File: src/rtl/puf_response_gen_if.sv
// Request/response bus of the RO-PUF response generator.
//   master: requester side (drives start/challenge/resp_ready)
//   slave : puf_response_gen side (drives busy/resp/resp_valid/flags)
// Signals:
//   start      single-cycle measurement request
//   challenge  base challenge, captured when start is accepted
//   busy       generator is not idle
//   resp       packed response, bit k = result of challenge k
//   resp_valid resp stable and valid
//   resp_ready consumer accepts resp on resp_valid & resp_ready
//   tie_flag   sticky: some challenge produced equal counts
//   sat_flag   sticky: some counter saturated
interface puf_response_gen_if #(
    parameter int SEL_W     = 4,
    parameter int RESP_BITS = 8
);
    logic                 start;
    logic [SEL_W-1:0]     challenge;
    logic                 busy;
    logic [RESP_BITS-1:0] resp;
    logic                 resp_valid;
    logic                 resp_ready;
    logic                 tie_flag;
    logic                 sat_flag;

    modport master (
        output start, challenge, resp_ready,
        input  busy, resp, resp_valid, tie_flag, sat_flag
    );

    modport slave (
        input  start, challenge, resp_ready,
        output busy, resp, resp_valid, tie_flag, sat_flag
    );
endinterface

File: src/rtl/puf_response_gen.sv
// RO-PUF measurement/response stage.
// For each start, walks RESP_BITS challenges (challenge + k mod 2^SEL_W), lets the
// selected oscillators settle, counts rising edges of both banks over WIN_CYCLES clocks,
// and turns each comparison into one response bit. The packed response is offered on a
// valid/ready handshake.
// Ports:
//   clk      system clock
//   rst_n    synchronous reset, active HIGH despite the name
//   ro_a     selected oscillator, bank A (asynchronous)
//   ro_b     selected oscillator, bank B (asynchronous)
//   ro_sel   mux select to both banks
//   ro_en    oscillator enable, high in SETTLE and COUNT
//   bus      request/response bus (slave side)

// One oscillator channel: 2-FF synchronizer, edge-detect flop, saturating counter.
module puf_ro_counter #(
    parameter int CNT_W = 16
) (
    input  logic             clk,
    input  logic             rst_n,
    input  logic             ro,
    input  logic             clr,
    input  logic             en,
    output logic [CNT_W-1:0] cnt
);
    localparam logic [CNT_W-1:0] CNT_MAX = '1;

    // sync[1:0] synchronize, sync[2] is the previous synchronized sample
    logic [2:0] sync;
    logic       rise;

    assign rise = sync[1] & ~sync[2];

    always_ff @(posedge clk) begin
        if (rst_n) begin
            sync <= '0;
            cnt  <= '0;
        end else begin
            sync <= {sync[1:0], ro};
            if (clr)
                cnt <= '0;
            else if (en && rise && cnt != CNT_MAX)
                cnt <= cnt + CNT_W'(1);
        end
    end
endmodule

module puf_response_gen #(
    parameter int CNT_W         = 16,
    parameter int WIN_CYCLES    = 1024,
    parameter int SETTLE_CYCLES = 8,
    parameter int RESP_BITS     = 8,
    parameter int SEL_W         = 4
) (
    input  logic             clk,
    input  logic             rst_n,
    input  logic             ro_a,
    input  logic             ro_b,
    output logic [SEL_W-1:0] ro_sel,
    output logic             ro_en,
    puf_response_gen_if.slave bus
);
    localparam int TMR_MAX = (WIN_CYCLES > SETTLE_CYCLES) ? WIN_CYCLES : SETTLE_CYCLES;
    localparam int TMR_W   = $clog2(TMR_MAX + 1);
    localparam int K_W     = (RESP_BITS > 1) ? $clog2(RESP_BITS) : 1;

    localparam logic [TMR_W-1:0] SETTLE_LD = TMR_W'(SETTLE_CYCLES - 1);
    localparam logic [TMR_W-1:0] WIN_LD    = TMR_W'(WIN_CYCLES - 1);
    localparam logic [K_W-1:0]   K_LAST    = K_W'(RESP_BITS - 1);
    localparam logic [CNT_W-1:0] CNT_MAX   = '1;

    typedef enum logic [2:0] {
        S_IDLE,
        S_SETTLE,
        S_COUNT,
        S_COMPARE,
        S_DONE
    } state_t;

    state_t               state;
    logic [TMR_W-1:0]     tmr;
    logic [K_W-1:0]       k;
    logic                 busy;
    logic [RESP_BITS-1:0] resp;
    logic                 resp_valid;
    logic                 tie_flag;
    logic                 sat_flag;

    // channel 0 = bank A, channel 1 = bank B
    logic [1:0]            ro_in;
    logic [1:0][CNT_W-1:0] cnt;
    logic                  cnt_clr;
    logic                  cnt_en;

    assign ro_in   = {ro_b, ro_a};
    assign cnt_clr = (state == S_SETTLE);
    assign cnt_en  = (state == S_COUNT);

    for (genvar i = 0; i < 2; i++) begin : g_ch
        puf_ro_counter #(.CNT_W(CNT_W)) u_ch (
            .clk   (clk),
            .rst_n (rst_n),
            .ro    (ro_in[i]),
            .clr   (cnt_clr),
            .en    (cnt_en),
            .cnt   (cnt[i])
        );
    end

    assign bus.busy       = busy;
    assign bus.resp       = resp;
    assign bus.resp_valid = resp_valid;
    assign bus.tie_flag   = tie_flag;
    assign bus.sat_flag   = sat_flag;

    always_ff @(posedge clk) begin
        if (rst_n) begin
            state      <= S_IDLE;
            tmr        <= '0;
            k          <= '0;
            ro_sel     <= '0;
            ro_en      <= 1'b0;
            busy       <= 1'b0;
            resp       <= '0;
            resp_valid <= 1'b0;
            tie_flag   <= 1'b0;
            sat_flag   <= 1'b0;
        end else begin
            case (state)
                S_IDLE: begin
                    if (bus.start && !resp_valid) begin
                        ro_sel   <= bus.challenge;
                        k        <= '0;
                        resp     <= '0;
                        tie_flag <= 1'b0;
                        sat_flag <= 1'b0;
                        tmr      <= SETTLE_LD;
                        ro_en    <= 1'b1;
                        busy     <= 1'b1;
                        state    <= S_SETTLE;
                    end
                end
                S_SETTLE: begin
                    if (tmr == '0) begin
                        tmr   <= WIN_LD;
                        state <= S_COUNT;
                    end else begin
                        tmr <= tmr - TMR_W'(1);
                    end
                end
                S_COUNT: begin
                    if (tmr == '0) begin
                        ro_en <= 1'b0;
                        state <= S_COMPARE;
                    end else begin
                        tmr <= tmr - TMR_W'(1);
                    end
                end
                S_COMPARE: begin
                    resp[k] <= (cnt[0] > cnt[1]);
                    if (cnt[0] == cnt[1])
                        tie_flag <= 1'b1;
                    if (cnt[0] == CNT_MAX || cnt[1] == CNT_MAX)
                        sat_flag <= 1'b1;
                    if (k == K_LAST) begin
                        resp_valid <= 1'b1;
                        state      <= S_DONE;
                    end else begin
                        k      <= k + K_W'(1);
                        // ro_sel always equals challenge + k, so stepping it wraps naturally
                        ro_sel <= ro_sel + SEL_W'(1);
                        tmr    <= SETTLE_LD;
                        ro_en  <= 1'b1;
                        state  <= S_SETTLE;
                    end
                end
                S_DONE: begin
                    if (bus.resp_ready) begin
                        resp_valid <= 1'b0;
                        busy       <= 1'b0;
                        state      <= S_IDLE;
                    end
                end
                default: state <= S_IDLE;
            endcase
        end
    end
endmodule

File: src/flat_wrapper.sv
// flat-port wrapper written by rule: the top's interface ports become plain ports
module puf_response_gen_flat 
#(
    parameter int CNT_W         = 16,
    parameter int WIN_CYCLES    = 1024,
    parameter int SETTLE_CYCLES = 8,
    parameter int RESP_BITS     = 8,
    parameter int SEL_W         = 4
)
  (clk, rst_n, ro_a, ro_b, ro_sel, ro_en, bus_start, bus_challenge, bus_resp_ready, bus_busy, bus_resp, bus_resp_valid, bus_tie_flag, bus_sat_flag);
  puf_response_gen_if #(.SEL_W(SEL_W), .RESP_BITS(RESP_BITS)) bus_i ();
  input  logic clk;
  input  logic rst_n;
  input  logic ro_a;
  input  logic ro_b;
  output logic [SEL_W-1:0] ro_sel;
  output logic ro_en;
  input wire logic [$bits(bus_i.start)-1:0] bus_start;
  input wire logic [$bits(bus_i.challenge)-1:0] bus_challenge;
  input wire logic [$bits(bus_i.resp_ready)-1:0] bus_resp_ready;
  output wire logic [$bits(bus_i.busy)-1:0] bus_busy;
  output wire logic [$bits(bus_i.resp)-1:0] bus_resp;
  output wire logic [$bits(bus_i.resp_valid)-1:0] bus_resp_valid;
  output wire logic [$bits(bus_i.tie_flag)-1:0] bus_tie_flag;
  output wire logic [$bits(bus_i.sat_flag)-1:0] bus_sat_flag;
  assign bus_i.start = bus_start;
  assign bus_i.challenge = bus_challenge;
  assign bus_i.resp_ready = bus_resp_ready;
  assign bus_busy = bus_i.busy;
  assign bus_resp = bus_i.resp;
  assign bus_resp_valid = bus_i.resp_valid;
  assign bus_tie_flag = bus_i.tie_flag;
  assign bus_sat_flag = bus_i.sat_flag;
  puf_response_gen #(.CNT_W(CNT_W), .WIN_CYCLES(WIN_CYCLES), .SETTLE_CYCLES(SETTLE_CYCLES), .RESP_BITS(RESP_BITS), .SEL_W(SEL_W)) u_core (.clk(clk), .rst_n(rst_n), .ro_a(ro_a), .ro_b(ro_b), .ro_sel(ro_sel), .ro_en(ro_en), .bus(bus_i));
endmodule
File: config.mk
export PLATFORM = ihp-sg13g2
export DESIGN_NAME = puf_response_gen_flat
export DESIGN_NICKNAME = d
export VERILOG_FILES = /design/src/rtl/puf_response_gen_if.sv /design/src/rtl/puf_response_gen.sv /design/src/flat_wrapper.sv
export SDC_FILE = /design/constraint.sdc
export NUM_CORES = 1
export LEC_CHECK = 0
export CAP_MARGIN = 20
export CORE_UTILIZATION = 60
export DETAILED_ROUTE_END_ITERATION = 6
export DONT_BUFFER_PORTS = 1
export GPL_ROUTABILITY_DRIVEN = 0
export PLACE_DENSITY_LB_ADDON = 0.2
export SLEW_MARGIN = 20
export SYNTH_ARGS = -nofsm -noshare
export SYNTH_HDL_FRONTEND = slang
export SYNTH_SLANG_ARGS = --single-unit
File: constraint.sdc
create_clock -name clk -period 1.4 [get_ports clk]
set_input_delay 0.14 -clock clk [delete_from_list [all_inputs] [get_ports clk]]
set_output_delay 0.14 -clock clk [all_outputs]
set_load 0.02 [all_outputs]
==> impl_metrics.csv, run 1 <==
group,metric,value,unit
global_routing,grt_max_degree,35,
layout,utilization_after_layout,0.6950,
routing,route.antenna.remaining_nets,0,
routing,wirelength,13190,um
yosys,synth_top_cells_by_area,"dfrbpq_1, nor2_1, o21ai_1",
run,cap_violations,0,
floorplanning,core,0.01252,mm^2
clock_network,tritoncts,"done",
clock_network,clk_latency,330,ps
clock_network,clk_transition_reported_paths,30,ps
power_and_ir_drop,power_frac_seq,0.586,
timing,clock_skew,7.157,ps
power_and_ir_drop,vdd_drop_max,6.579,mV
layout,finish.net_count,616,
yosys,synth_common_cells,"dfrbpq_1, nor2_1, o21ai_1",
timing,finalSetupTns,0,ps
yosys,ffs_latches_synth,72,
setup_path,critPathMaxStageDelay,250,ps
global_routing,number_of_antenna_violations_at_the_first_check_in_global_routing,0,
timing,pins_over_their_fanout_limit,1,
yosys,synth_area_per_cell,15.40,um^2
setup_path,critPathTopFamily,"simple AND/OR/NAND/NOR gates",
floorplanning,die_area,0.02235,mm^2
timing,timing.final.hold_violations,0,
power_and_ir_drop,cell_internal_pwr,4.073,mW
layout,fillerInstances,622,
yosys,synth-main-ff-cell,"dfrbpq_1",
timing,min_period_over_period,0.9365,
floorplanning,tapCellCount,0,
timing,slew_viol_final,0,
routing,drtPass1Iterations,4,
power_and_ir_drop,clock_power_share,0.280,
routing,vias_per_cell,5.900,
floorplanning,floorplan.die.height,149.5,um
placement,dp_hpwl,9569,um
clock_network,max-clock-path-buffers,2,
power_and_ir_drop,pwr_density_cell,594.3,mW/mm^2
clock_network,cts_root_buf,"buf_4",
setup_path,worst-endpoint-arrival,1520,ps
global_routing,grt.total_usage,0.08294,
floorplanning,total_i_o_pin_count,27,
setup_path,worst-r2r-setup-slack,90,ps
floorplanning,floorplan.initialDensity,0.6282,
power_and_ir_drop,power_switching_share,0.2125,
yosys,most_common_cell_in_the_synthesized_netlist,"dfrbpq_1",
setup_path,cpMaxStageDelayCell,"dfrbpq_1",
run_status,violations,"fanout limit",
clock_network,clock-sinks,72,
timing,post-route-min-period,1311,ps
yosys,synthDominantAreaCellType,"dfrbpq_1",
timing,max_slew_headroom_at_the_worst_pin,0.8876,
power_and_ir_drop,p_switching,1.099,mW
routing,average_detailed_routed_wire_length_per_instance,21.55,um
run_status,status,"finished, violations left",
placement,port-buffer-count,0,
layout,num_antenna_cells,0,
yosys,yosys_warnings,1,
global_routing,number_of_global_route_vias_before_repair,3607,
yosys,synthDominantCellAreaShare,0.4484,
setup_path,cp_cell_sequence,"nand2b_2 > or4_1 > a21oi_2 > buf_2 > nand4_1 > xor2_1 > nor2_2",
yosys,syn-instance-count,511,
yosys,synth_cell_type_count,34,
yosys,synth_seq_area_share,0.4484,
timing,maximum_frequency_from_static_timing_analysis,762.8,MHz
timing,setup-violations-final,0,
setup_path,cp_max_fo,8,
clock_network,htree_levels,4,
setup_path,wp_data_required,1610,ps
global_routing,wire_length_of_the_first_global_routing_pass,21400,um
power_and_ir_drop,comb_power_share,0.134,
setup_path,cp.buffers_inverters,1,
global_routing,grt_overflow,0,
floorplanning,die-width,149.5,um
min_path,worstHoldPathType,"in2reg",
setup_path,end_kind,"flip-flop",
floorplanning,rows,29,
routing,initialDrtViolationCount,210,
timing,tightest_slew,281.8,ps
power_and_ir_drop,power.static_leakage,276.7,nW
yosys,synth_area,0.007867,mm^2
setup_path,critPathKind,"reg2reg",
routing,via_count,3611,
clock_network,cts_made_buffers,17,
layout,drive_gt1_frac,0.07516,
setup_path,crit_path_start_kind,"flip-flop",
layout,synthToLayoutAreaGrowth,10.63,%
routing,drc,0,
==> per-layer routing <==
metal / track usage / wire length [um] / up-vias
Metal4: 0.001028 / 577 / 2
Metal3: 0.1240 / 5525 / 104
Metal5: 0 / 24 / -
Metal2: 0.2171 / 7063 / 1606
Metal1: - / - / 1899
==> final cells by class <==
| class | count | area [um^2] | area share |
|---|---|---|---|
| Clock buffer | 17 | 391.9 | 0.04503 |
| Clock inverter | 8 | 43.55 | 0.005003 |
| Inverter | 28 | 152.4 | 0.01751 |
| Multi-Input combinational cell | 367 | 3623 | 0.4163 |
| Sequential cell | 72 | 3529 | 0.4055 |
| Tie cell | 72 | 522.5 | 0.06004 |
| Timing Repair Buffer | 48 | 440.9 | 0.05066 |
==> through the flow <==
step	worst slack (ps)	cell area, um^2	hold slack (ps)	std cells	power, mW
6_report	88.96	8704	32.76	612	5.172
5_1_grt	-5.220	8704	24.44	612	5.385
4_1_cts	12.73	8582	18.38	603	5.169
3_5_place_dp	53.89	8065	222.3	573	3.694
3_3_place_gp	88.34	8065	220.2	573	3.666
2_1_floorplan	171.6	8383	226.5	582	3.631
==> cells in the final DEF, fill, tap and decap left out, types with 2 or more instances in the layout <==
cell type / n
tiehi: 72
dfrbpq_1: 71
nor2_1: 70
o21ai_1: 38
inv_1: 36
nand2_1: 33
buf_1: 33
xnor2_1: 23
nand2b_1: 20
a21oi_1: 20
nor2b_1: 19
nor3_1: 19
buf_8: 18
a22oi_1: 16
and2_1: 15
xor2_1: 14
nand3_1: 13
nand4_1: 13
nor4_1: 10
nor3_2: 8
buf_2: 8
a221oi_1: 7
and3_1: 5
dlygate4sd3_1: 5
and4_1: 4
nand3b_1: 3
a21oi_2: 3
nor2_2: 3
or2_1: 3
and4_2: 2
or4_1: 2
a21o_1: 2
==> state kept, by name (all words and copies together) (netlist names) <==
| name | count |
|---|---|
| u_core.k | 3 |
| u_core.bus.tie_flag | 1 |
| u_core.g_ch.u_ch.cnt | 32 |
| u_core.ro_en | 1 |
| u_core.g_ch.u_ch.sync | 6 |
| u_core.state | 3 |
| u_core.tmr | 11 |
| u_core.bus.resp | 8 |
| u_core.bus.busy | 1 |
| u_core.bus.resp_valid | 1 |
| u_core.ro_sel | 4 |
| u_core.bus.sat_flag | 1 |
==> kinds of logic after synthesis <==
logic type | after synthesis | share of synthesized area
other | 1 | 0.0009226
XOR/XNOR | 37 | 0.06827
flip-flops | 72 | 0.4484
AND/OR/NAND/NOR | 244 | 0.2798
buffers and inverters | 71 | 0.09203
AO/OA/AOI/OAI | 86 | 0.1106
==> power by group through the flow <==
stage / combinational [mW] / clock, mW / sequential (mW)
after global placement: 0.613 / 0 / 3.05
after floorplan: 0.597 / 0 / 3.03
after detailed placement: 0.636 / 0 / 3.06
after global routing: 0.782 / 1.56 / 3.04
after CTS: 0.661 / 1.48 / 3.03
final: 0.694 / 1.45 / 3.03
==> repair_timing <==
| item | 4_1_cts | 5_1_grt |
|---|---|---|
| setup buffers | 0 | 4 |
| hold buffers | 5 | 0 |
| endpoints found under the hold margin | 33 | 0 |
| endpoints found under the setup margin | 0 | 30 |
| resized for setup | 0 | 8 |
==> worst reg2reg max path: cells and delay by family, from the launching register on <==
| family | cells | stage delay [ps] |
|---|---|---|
| AO/OA/AOI/OAI | 1 | 120 |
| flip-flops | 1 | 250 |
| buffers and inverters | 1 | 150 |
| AND/OR/NAND/NOR | 4 | 550 |
| XOR/XNOR | 1 | 130 |
==> final timing paths <==
check	end	cells after the start	from
min	u_core.tmr[10]	3	rst_n
max reg2reg	u_core.g_ch[0].u_ch.cnt[3]	7	u_core.state[1]
min reg2reg	u_core.g_ch[1].u_ch.sync[1]	1	u_core.g_ch[1].u_ch.sync[0]
max	u_core.g_ch[0].u_ch.cnt[3]	7	u_core.state[1]
No activity file was read; power rests on OpenSTA's default activity.
==> run 2: changes to the inputs <==
==> constraint.sdc (replaced) <==
create_clock -name clk -period 1.4 [get_ports clk]
set_input_delay 0.14 -clock clk [delete_from_list [all_inputs] [get_ports clk]]
set_output_delay 0.14 -clock clk [all_outputs]
set_load 0.005 [all_outputs]
==> run 2 against run 1 <==
The run still ends with fanout limit unresolved; non-clock buffer count rose by 6; first-iteration DRC count rose by 23%; wire length rose by 0.88%; register-to-register slack about the same; highest routed layer unchanged; final area grew 0.81%; sequential cell count did not move; clock power about the same; global-route usage increased by 0.059 points; fmax up 0.53%; clock-buffer cell count unchanged; die area unchanged; largest power group unchanged.
==> impl_metrics.csv, run 2 (synthesized netlist as in run 1, its figures left out) <==
group,metric,value,unit
run_status,status,"finished, violations left",
run_status,violations,"fanout limit",
global_routing,wire_length_of_the_first_global_routing_pass,21560,um
clock_network,clock-sinks,72,
power_and_ir_drop,pwr_density_cell,589.0,mW/mm^2
min_path,worst_hold_path.endpoint,"u_core.tmr[10]",
layout,instances_no_fill,618,
global_routing,number_of_antenna_violations_at_the_first_check_in_global_routing,0,
layout,finish.net_count,622,
routing,metal4_routed_wirelength,573,um
routing,vias_per_cell,5.943,
routing,drtPass1Iterations,5,
clock_network,max-clock-path-buffers,2,
timing,finalHoldWorstSlack,38.43,ps
floorplanning,floorplan.initialDensity,0.6282,
layout,num_antenna_cells,0,
layout,commonest_cells_after_routing_fill_and_taps_aside,"tiehi, dfrbpq_1, nor2_1, buf_1, o21ai_1",
timing,min_period_over_period,0.9315,
timing,max_slew_headroom_at_the_worst_pin,0.8923,
routing,route.antenna.remaining_nets,0,
floorplanning,core,0.01252,mm^2
clock_network,cts_root_buf,"buf_4",
clock_network,tritoncts,"done",
layout,largest_registers,"u_core.g_ch.u_ch.cnt: 32 flops, u_core.tmr: 11 flops, u_core.bus.resp: 8 flops",
routing,routed-wl-metal3,5557,um
power_and_ir_drop,clock_power_share,0.281,
setup_path,worst-r2r-setup-slack,100,ps
setup_path,cp_max_fo,7,
floorplanning,tapCellCount,0,
routing,wire_length_on_metal2,7162,um
layout,commonest_non_fill_non_tap_cell_in_the_layout,"tiehi",
placement,dp_cells,576,
timing,slew_viol_final,0,
min_path,hold_path.startpoint,"rst_n",
placement,dp_hpwl,9554,um
routing,via_count,3673,
global_routing,grt_overflow,0,
timing,timing.final.hold_violations,0,
layout,registers.top_by_ff_count,"u_core.g_ch.u_ch.cnt",
layout,utilization_after_layout,0.7007,
timing,post-route-min-period,1304,ps
timing,maximum_frequency_from_static_timing_analysis,766.8,MHz
timing,setup-violations-final,0,
min_path,worstHoldPathType,"in2reg",
placement,port-buffer-count,0,
layout,finish.instance_area,0.008774,mm^2
power_and_ir_drop,cell_internal_pwr,4.082,mW
layout,fillerInstances,605,
setup_path,worst_r2r_startpoint,"u_core.state[0]",
timing,rsz0062_at_grt,"false",
clock_network,htree_levels,4,
timing,finalSetupTns,0,ps
layout,drive_gt1_frac,0.07120,
min_path,timing.hold.worst_path_depth,3,
power_and_ir_drop,p_switching,1.085,mW
global_routing,grt_max_degree,35,
run,cap_violations,0,
setup_path,critPathKind,"reg2reg",
timing,pins_over_their_fanout_limit,1,
layout,sequential_cell_area,0.003529,mm^2
floorplanning,die-width,149.5,um
global_routing,number_of_global_route_vias_before_repair,3615,
setup_path,worstRegToRegCells,7,
setup_path,end_kind,"flip-flop",
setup_path,worstReg2RegEnd,"u_core.bus.resp[0]",
floorplanning,die_area,0.02235,mm^2
routing,wirelength,13310,um
setup_path,worst-endpoint-arrival,1510,ps
timing,tightest_slew,270.1,ps
power_and_ir_drop,comb_power_share,0.137,
setup_path,wp_data_required,1610,ps
global_routing,grt.total_usage,0.08353,
floorplanning,total_i_o_pin_count,27,
layout,synthToLayoutAreaGrowth,11.53,%
power_and_ir_drop,vdd_drop_max,22.02,mV
routing,drc,0,
layout,multi_input_comb_area,0.003636,mm^2
setup_path,crit_path_start_kind,"flip-flop",
routing,average_detailed_routed_wire_length_per_instance,21.53,um
clock_network,clk_latency,340,ps
power_and_ir_drop,power.static_leakage,275.0,nW
clock_network,clk_transition_reported_paths,30,ps
placement,post_dp_cell_area,0.008085,mm^2
power_and_ir_drop,power_frac_seq,0.582,
layout,number_of_flip_flops_under_the_largest_register_name,32,
floorplanning,floorplan.die.height,149.5,um
routing,initialDrtViolationCount,259,
floorplanning,rows,29,
power_and_ir_drop,power_switching_share,0.2100,
clock_network,cts_made_buffers,17,
timing,clock_skew,3.872,ps
==> run 2: changes by cell type in the layout (fill, tap and decap cells not counted), sizes merged <==
cell and delta:
buf +6
==> run 2: layer usage <==
layer	up-vias	share of wire	track usage
Metal1	1917	-	-
Metal2	1651	0.54	0.2162
Metal3	102	0.42	0.1276
Metal4	3	0.043	0
Metal5	-	0.00098	0
==> run 2: final cells by class <==
cell class                 count  area share
tie                           72     0.05955
clock buffer                  17     0.04466
clock inverter                 8    0.004963
multi-input combinational    367      0.4144
inverter                      28     0.01737
sequential                    72      0.4022
timing repair buffer          54     0.05687
==> run 2: metrics by stage <==
| stage | setup slack [ps] | total power [mW] |
|---|---|---|
| final | 95.89 | 5.168 |
| after global routing | 1.625 | 5.391 |
| after CTS | 18.68 | 5.149 |
| after detailed placement | 64.36 | 3.678 |
| after global placement | 84.96 | 3.651 |
| after floorplan | 171.6 | 3.614 |
==> run 2: what timing repair did <==
item	CTS	global route
setup buffers	0	6
resized for setup	0	7
endpoints found under the setup margin	0	18
endpoints found under the hold margin	33	0
hold buffers	5	0
==> run 2: how the worst max path moves through the flow <==
stage	from	end	slack, ps	depth (start not counted)
detailed placement	u_core.state[1]	u_core.g_ch[0].u_ch.cnt[3]	60	7
finish	u_core.state[0]	u_core.bus.resp[0]	100	7
global route	u_core.g_ch[1].u_ch.cnt[3]	u_core.g_ch[1].u_ch.cnt[11]	2	7
global placement	u_core.g_ch[1].u_ch.cnt[10]	u_core.bus.resp[1]	80	7
floorplan	u_core.state[0]	u_core.g_ch[0].u_ch.cnt[3]	170	9
CTS	rst_n	u_core.bus.resp[3]	20	6
==> run 2: worst max-delay path, cell delays in order, from the launching register on <==
cell,delay [ps]
dfrbpq_1,170
buf_1,120
or2_2,180
o21ai_1,180
nand4_1,200
nor2_1,140
nand2_1,80
o21ai_1,80
==> run 2: power groups by stage <==
stage | sequential, mW | combinational (mW) | clock (mW)
2_1_floorplan | 3.02 | 0.597 | 0
3_3_place_gp | 3.03 | 0.619 | 0
3_5_place_dp | 3.04 | 0.643 | 0
4_1_cts | 3.01 | 0.664 | 1.48
5_1_grt | 3.02 | 0.798 | 1.57
6_report | 3.01 | 0.710 | 1.45
==> run 3: changes to the inputs <==
--- a/config.mk
+++ b/config.mk
@@ -6,7 +6,7 @@
 export NUM_CORES = 1
 export LEC_CHECK = 0
 export CAP_MARGIN = 20
-export CORE_UTILIZATION = 60
+export CORE_UTILIZATION = 57
 export DETAILED_ROUTE_END_ITERATION = 6
 export DONT_BUFFER_PORTS = 1
 export GPL_ROUTABILITY_DRIVEN = 0
==> constraint.sdc (replaced) <==
create_clock -name clk -period 1.1 [get_ports clk]
set_input_delay 0.11 -clock clk [delete_from_list [all_inputs] [get_ports clk]]
set_output_delay 0.11 -clock clk [all_outputs]
set_load 0.005 [all_outputs]
==> run 3 against run 2 <==
Sequential power is 27% higher; via count rose by 13%; clock power is 35% higher; die area up 4.0%; clock skew rose by 3.1 ps; hold slack got worse by 21 ps; the run ends with fanout limit, setup timing unresolved; global-route usage grew 0.71 points; core utilization grew 6.7 points.
==> impl_metrics.csv, run 3 (synthesized netlist as in run 1, its figures left out) <==
group,metric,value,unit
timing,setup-violations-final,55,
floorplanning,rows,30,
global_routing,grt_max_degree,32,
min_path,worstHoldPathType,"in2reg",
global_routing,number_of_antenna_violations_at_the_first_check_in_global_routing,0,
layout,drive_gt1_frac,0.2008,
timing,post-route-min-period,1251,ps
min_path,hold_path.startpoint,"rst_n",
routing,via_count,4153,
clock_network,clk_latency,330,ps
power_and_ir_drop,report.power.total,7.056,mW
layout,synthToLayoutAreaGrowth,29.52,%
routing,average_detailed_routed_wire_length_per_instance,21.36,um
timing,max_slew_headroom_at_the_worst_pin,0.9011,
timing,tightest_slew,248.1,ps
setup_path,crit_top_cell,"buf_8",
timing,maximum_frequency_from_static_timing_analysis,799.3,MHz
timing,post_route_setup_slack,-151.1,ps
global_routing,number_of_global_route_vias_before_repair,4059,
routing,vias_per_cell,5.597,
placement,dp_hpwl,10990,um
global_routing,wire_length_of_the_first_global_routing_pass,24830,um
run_status,status,"finished, violations left",
timing,slew_viol_final,0,
layout,finish.instance_area,0.01019,mm^2
setup_path,cp_max_fo,8,
setup_path,wp_data_required,1300,ps
routing,drc,0,
setup_path,end_kind,"flip-flop",
power_and_ir_drop,pwr_density_cell,692.4,mW/mm^2
global_routing,grt.total_usage,0.09067,
power_and_ir_drop,comb_power_share,0.180,
setup_path,critPathKind,"reg2reg",
power_and_ir_drop,clock_power_share,0.277,
floorplanning,total_i_o_pin_count,27,
routing,wire_length_on_metal2,8739,um
routing,route.antenna.remaining_nets,0,
layout,sequential_cell_area,0.003560,mm^2
run_status,violations,"fanout limit, setup timing",
setup_path,worst-r2r-setup-slack,-150,ps
timing,min_period_over_period,1.137,
routing,drtPass1Iterations,4,
run,cap_violations,0,
layout,multi_input_comb_area,0.003876,mm^2
min_path,worst_hold_path.endpoint,"u_core.tmr[10]",
placement,post_dp_cell_area,0.008923,mm^2
floorplanning,die_area,0.02325,mm^2
setup_path,worstReg2RegEnd,"u_core.bus.resp[6]",
floorplanning,die-width,152.5,um
power_and_ir_drop,power_switching_share,0.2191,
placement,dp_cells,670,
setup_path,worstRegToRegCells,7,
layout,commonest_non_fill_non_tap_cell_in_the_layout,"buf_1",
layout,instances_no_fill,742,
setup_path,worst_r2r_startpoint,"u_core.g_ch[1].u_ch.cnt[7]",
floorplanning,floorplan.die.height,152.5,um
clock_network,clock-sinks,72,
setup_path,cp_cell_sequence,"buf_8 > xnor2_1 > nand4_1 > nor3_1 > nor3_2 > buf_8 > o21ai_1",
power_and_ir_drop,p_switching,1.546,mW
timing,pins_over_their_fanout_limit,1,
clock_network,clk_transition_reported_paths,30,ps
layout,fillerInstances,566,
min_path,timing.hold.worst_path_depth,3,
layout,commonest_cells_after_routing_fill_and_taps_aside,"buf_1, tiehi, nor2_1, dfrbpq_1, o21ai_1",
layout,number_of_flip_flops_under_the_largest_register_name,32,
layout,num_antenna_cells,0,
layout,largest_registers,"u_core.g_ch.u_ch.cnt: 32 flops, u_core.tmr: 11 flops, u_core.bus.resp: 8 flops",
timing,timing.final.hold_violations,0,
routing,initialDrtViolationCount,266,
floorplanning,tapCellCount,0,
floorplanning,core,0.01328,mm^2
power_and_ir_drop,power.static_leakage,257.5,nW
global_routing,grt_overflow,0,
routing,wirelength,15850,um
clock_network,cts_root_buf,"buf_4",
placement,port-buffer-count,0,
floorplanning,floorplan.initialDensity,0.5923,
clock_network,cts_made_buffers,17,
power_and_ir_drop,power_frac_seq,0.543,
power_and_ir_drop,vdd_drop_max,16.21,mV
layout,registers.top_by_ff_count,"u_core.g_ch.u_ch.cnt",
setup_path,crit_path_start_kind,"flip-flop",
routing,metal4_routed_wirelength,828,um
routing,routed-wl-metal3,6278,um
clock_network,tritoncts,"done",
timing,finalHoldWorstSlack,16.96,ps
clock_network,max-clock-path-buffers,2,
timing,clock_skew,6.950,ps
setup_path,worst-endpoint-arrival,1450,ps
timing,finalSetupTns,-3501,ps
setup_path,critPathMaxStageDelay,240,ps
power_and_ir_drop,cell_internal_pwr,5.510,mW
timing,rsz0062_at_grt,"true",
clock_network,htree_levels,4,
layout,finish.net_count,739,
setup_path,cpMaxStageDelayCell,"nor3_1",
run 3: cell types whose count changed in the layout (fill, tap and decap cells not counted), sizes merged:
cell / before / now
buf: 66 / 189
dlygate4sd3: 5 / 6
run 3: per-layer routing:
layer   part of all wire  global-route usage
Metal5          0.000063                   0
Metal4             0.052            0.002355
Metal2              0.55              0.2445
Metal3              0.40              0.1304
run 3: timing repair:
action                                  4_1_cts  5_1_grt
hold buffers                                  6        0
endpoints found under the setup margin       60       63
resized for setup                            48       45
hold endpoints to repair                     32        0
pin swaps                                    25       31
setup buffers                                16       17
run 3: area by class of cell:
class                      count  share of cell area
tie                           72             0.05128
timing repair buffer         171              0.1560
multi-input combinational    367              0.3803
clock inverter                 8            0.004273
clock buffer                  24             0.04345
sequential                    72              0.3494
inverter                      28             0.01531
run 3: metrics by stage:
stage	utilization	setup slack [ps]
3_5_place_dp	0.6719	-252.2
2_1_floorplan	-	-111.5
4_1_cts	0.7425	-115.6
5_1_grt	0.7672	-207.5
6_report	0.7672	-151.1
3_3_place_gp	0.6719	-191.2
run 3: how the worst max path moves through the flow:
stage,start,endpoint,slack [ps],cells after the start
2_1_floorplan,u_core.state[0],u_core.g_ch[0].u_ch.cnt[3],-110,9
3_3_place_gp,u_core.g_ch[1].u_ch.cnt[0],u_core.bus.resp[4],-190,7
3_5_place_dp,u_core.state[0],u_core.g_ch[1].u_ch.cnt[12],-250,6
4_1_cts,u_core.state[0],u_core.g_ch[0].u_ch.cnt[10],-120,7
5_1_grt,u_core.state[1],u_core.bus.resp[4],-210,9
6_report,u_core.g_ch[1].u_ch.cnt[7],u_core.bus.resp[6],-150,7
run 3: power by group through the flow:
stage | registers, mW | logic, mW | clock network (mW)
after floorplan | 3.84 | 0.760 | 0
after global placement | 3.85 | 0.978 | 0
after detailed placement | 3.85 | 1.02 | 0
after CTS | 3.82 | 1.11 | 2.00
after global routing | 3.84 | 1.40 | 2.12
final | 3.83 | 1.27 | 1.96
run 3: critical path, delay by kind of cell, from the launching register on:
kind	cells	cell delay, ps
flip-flops	1	200
AND/OR/NAND/NOR	3	560
buffers and inverters	2	180
AO/OA/AOI/OAI	1	100
XOR/XNOR	1	80
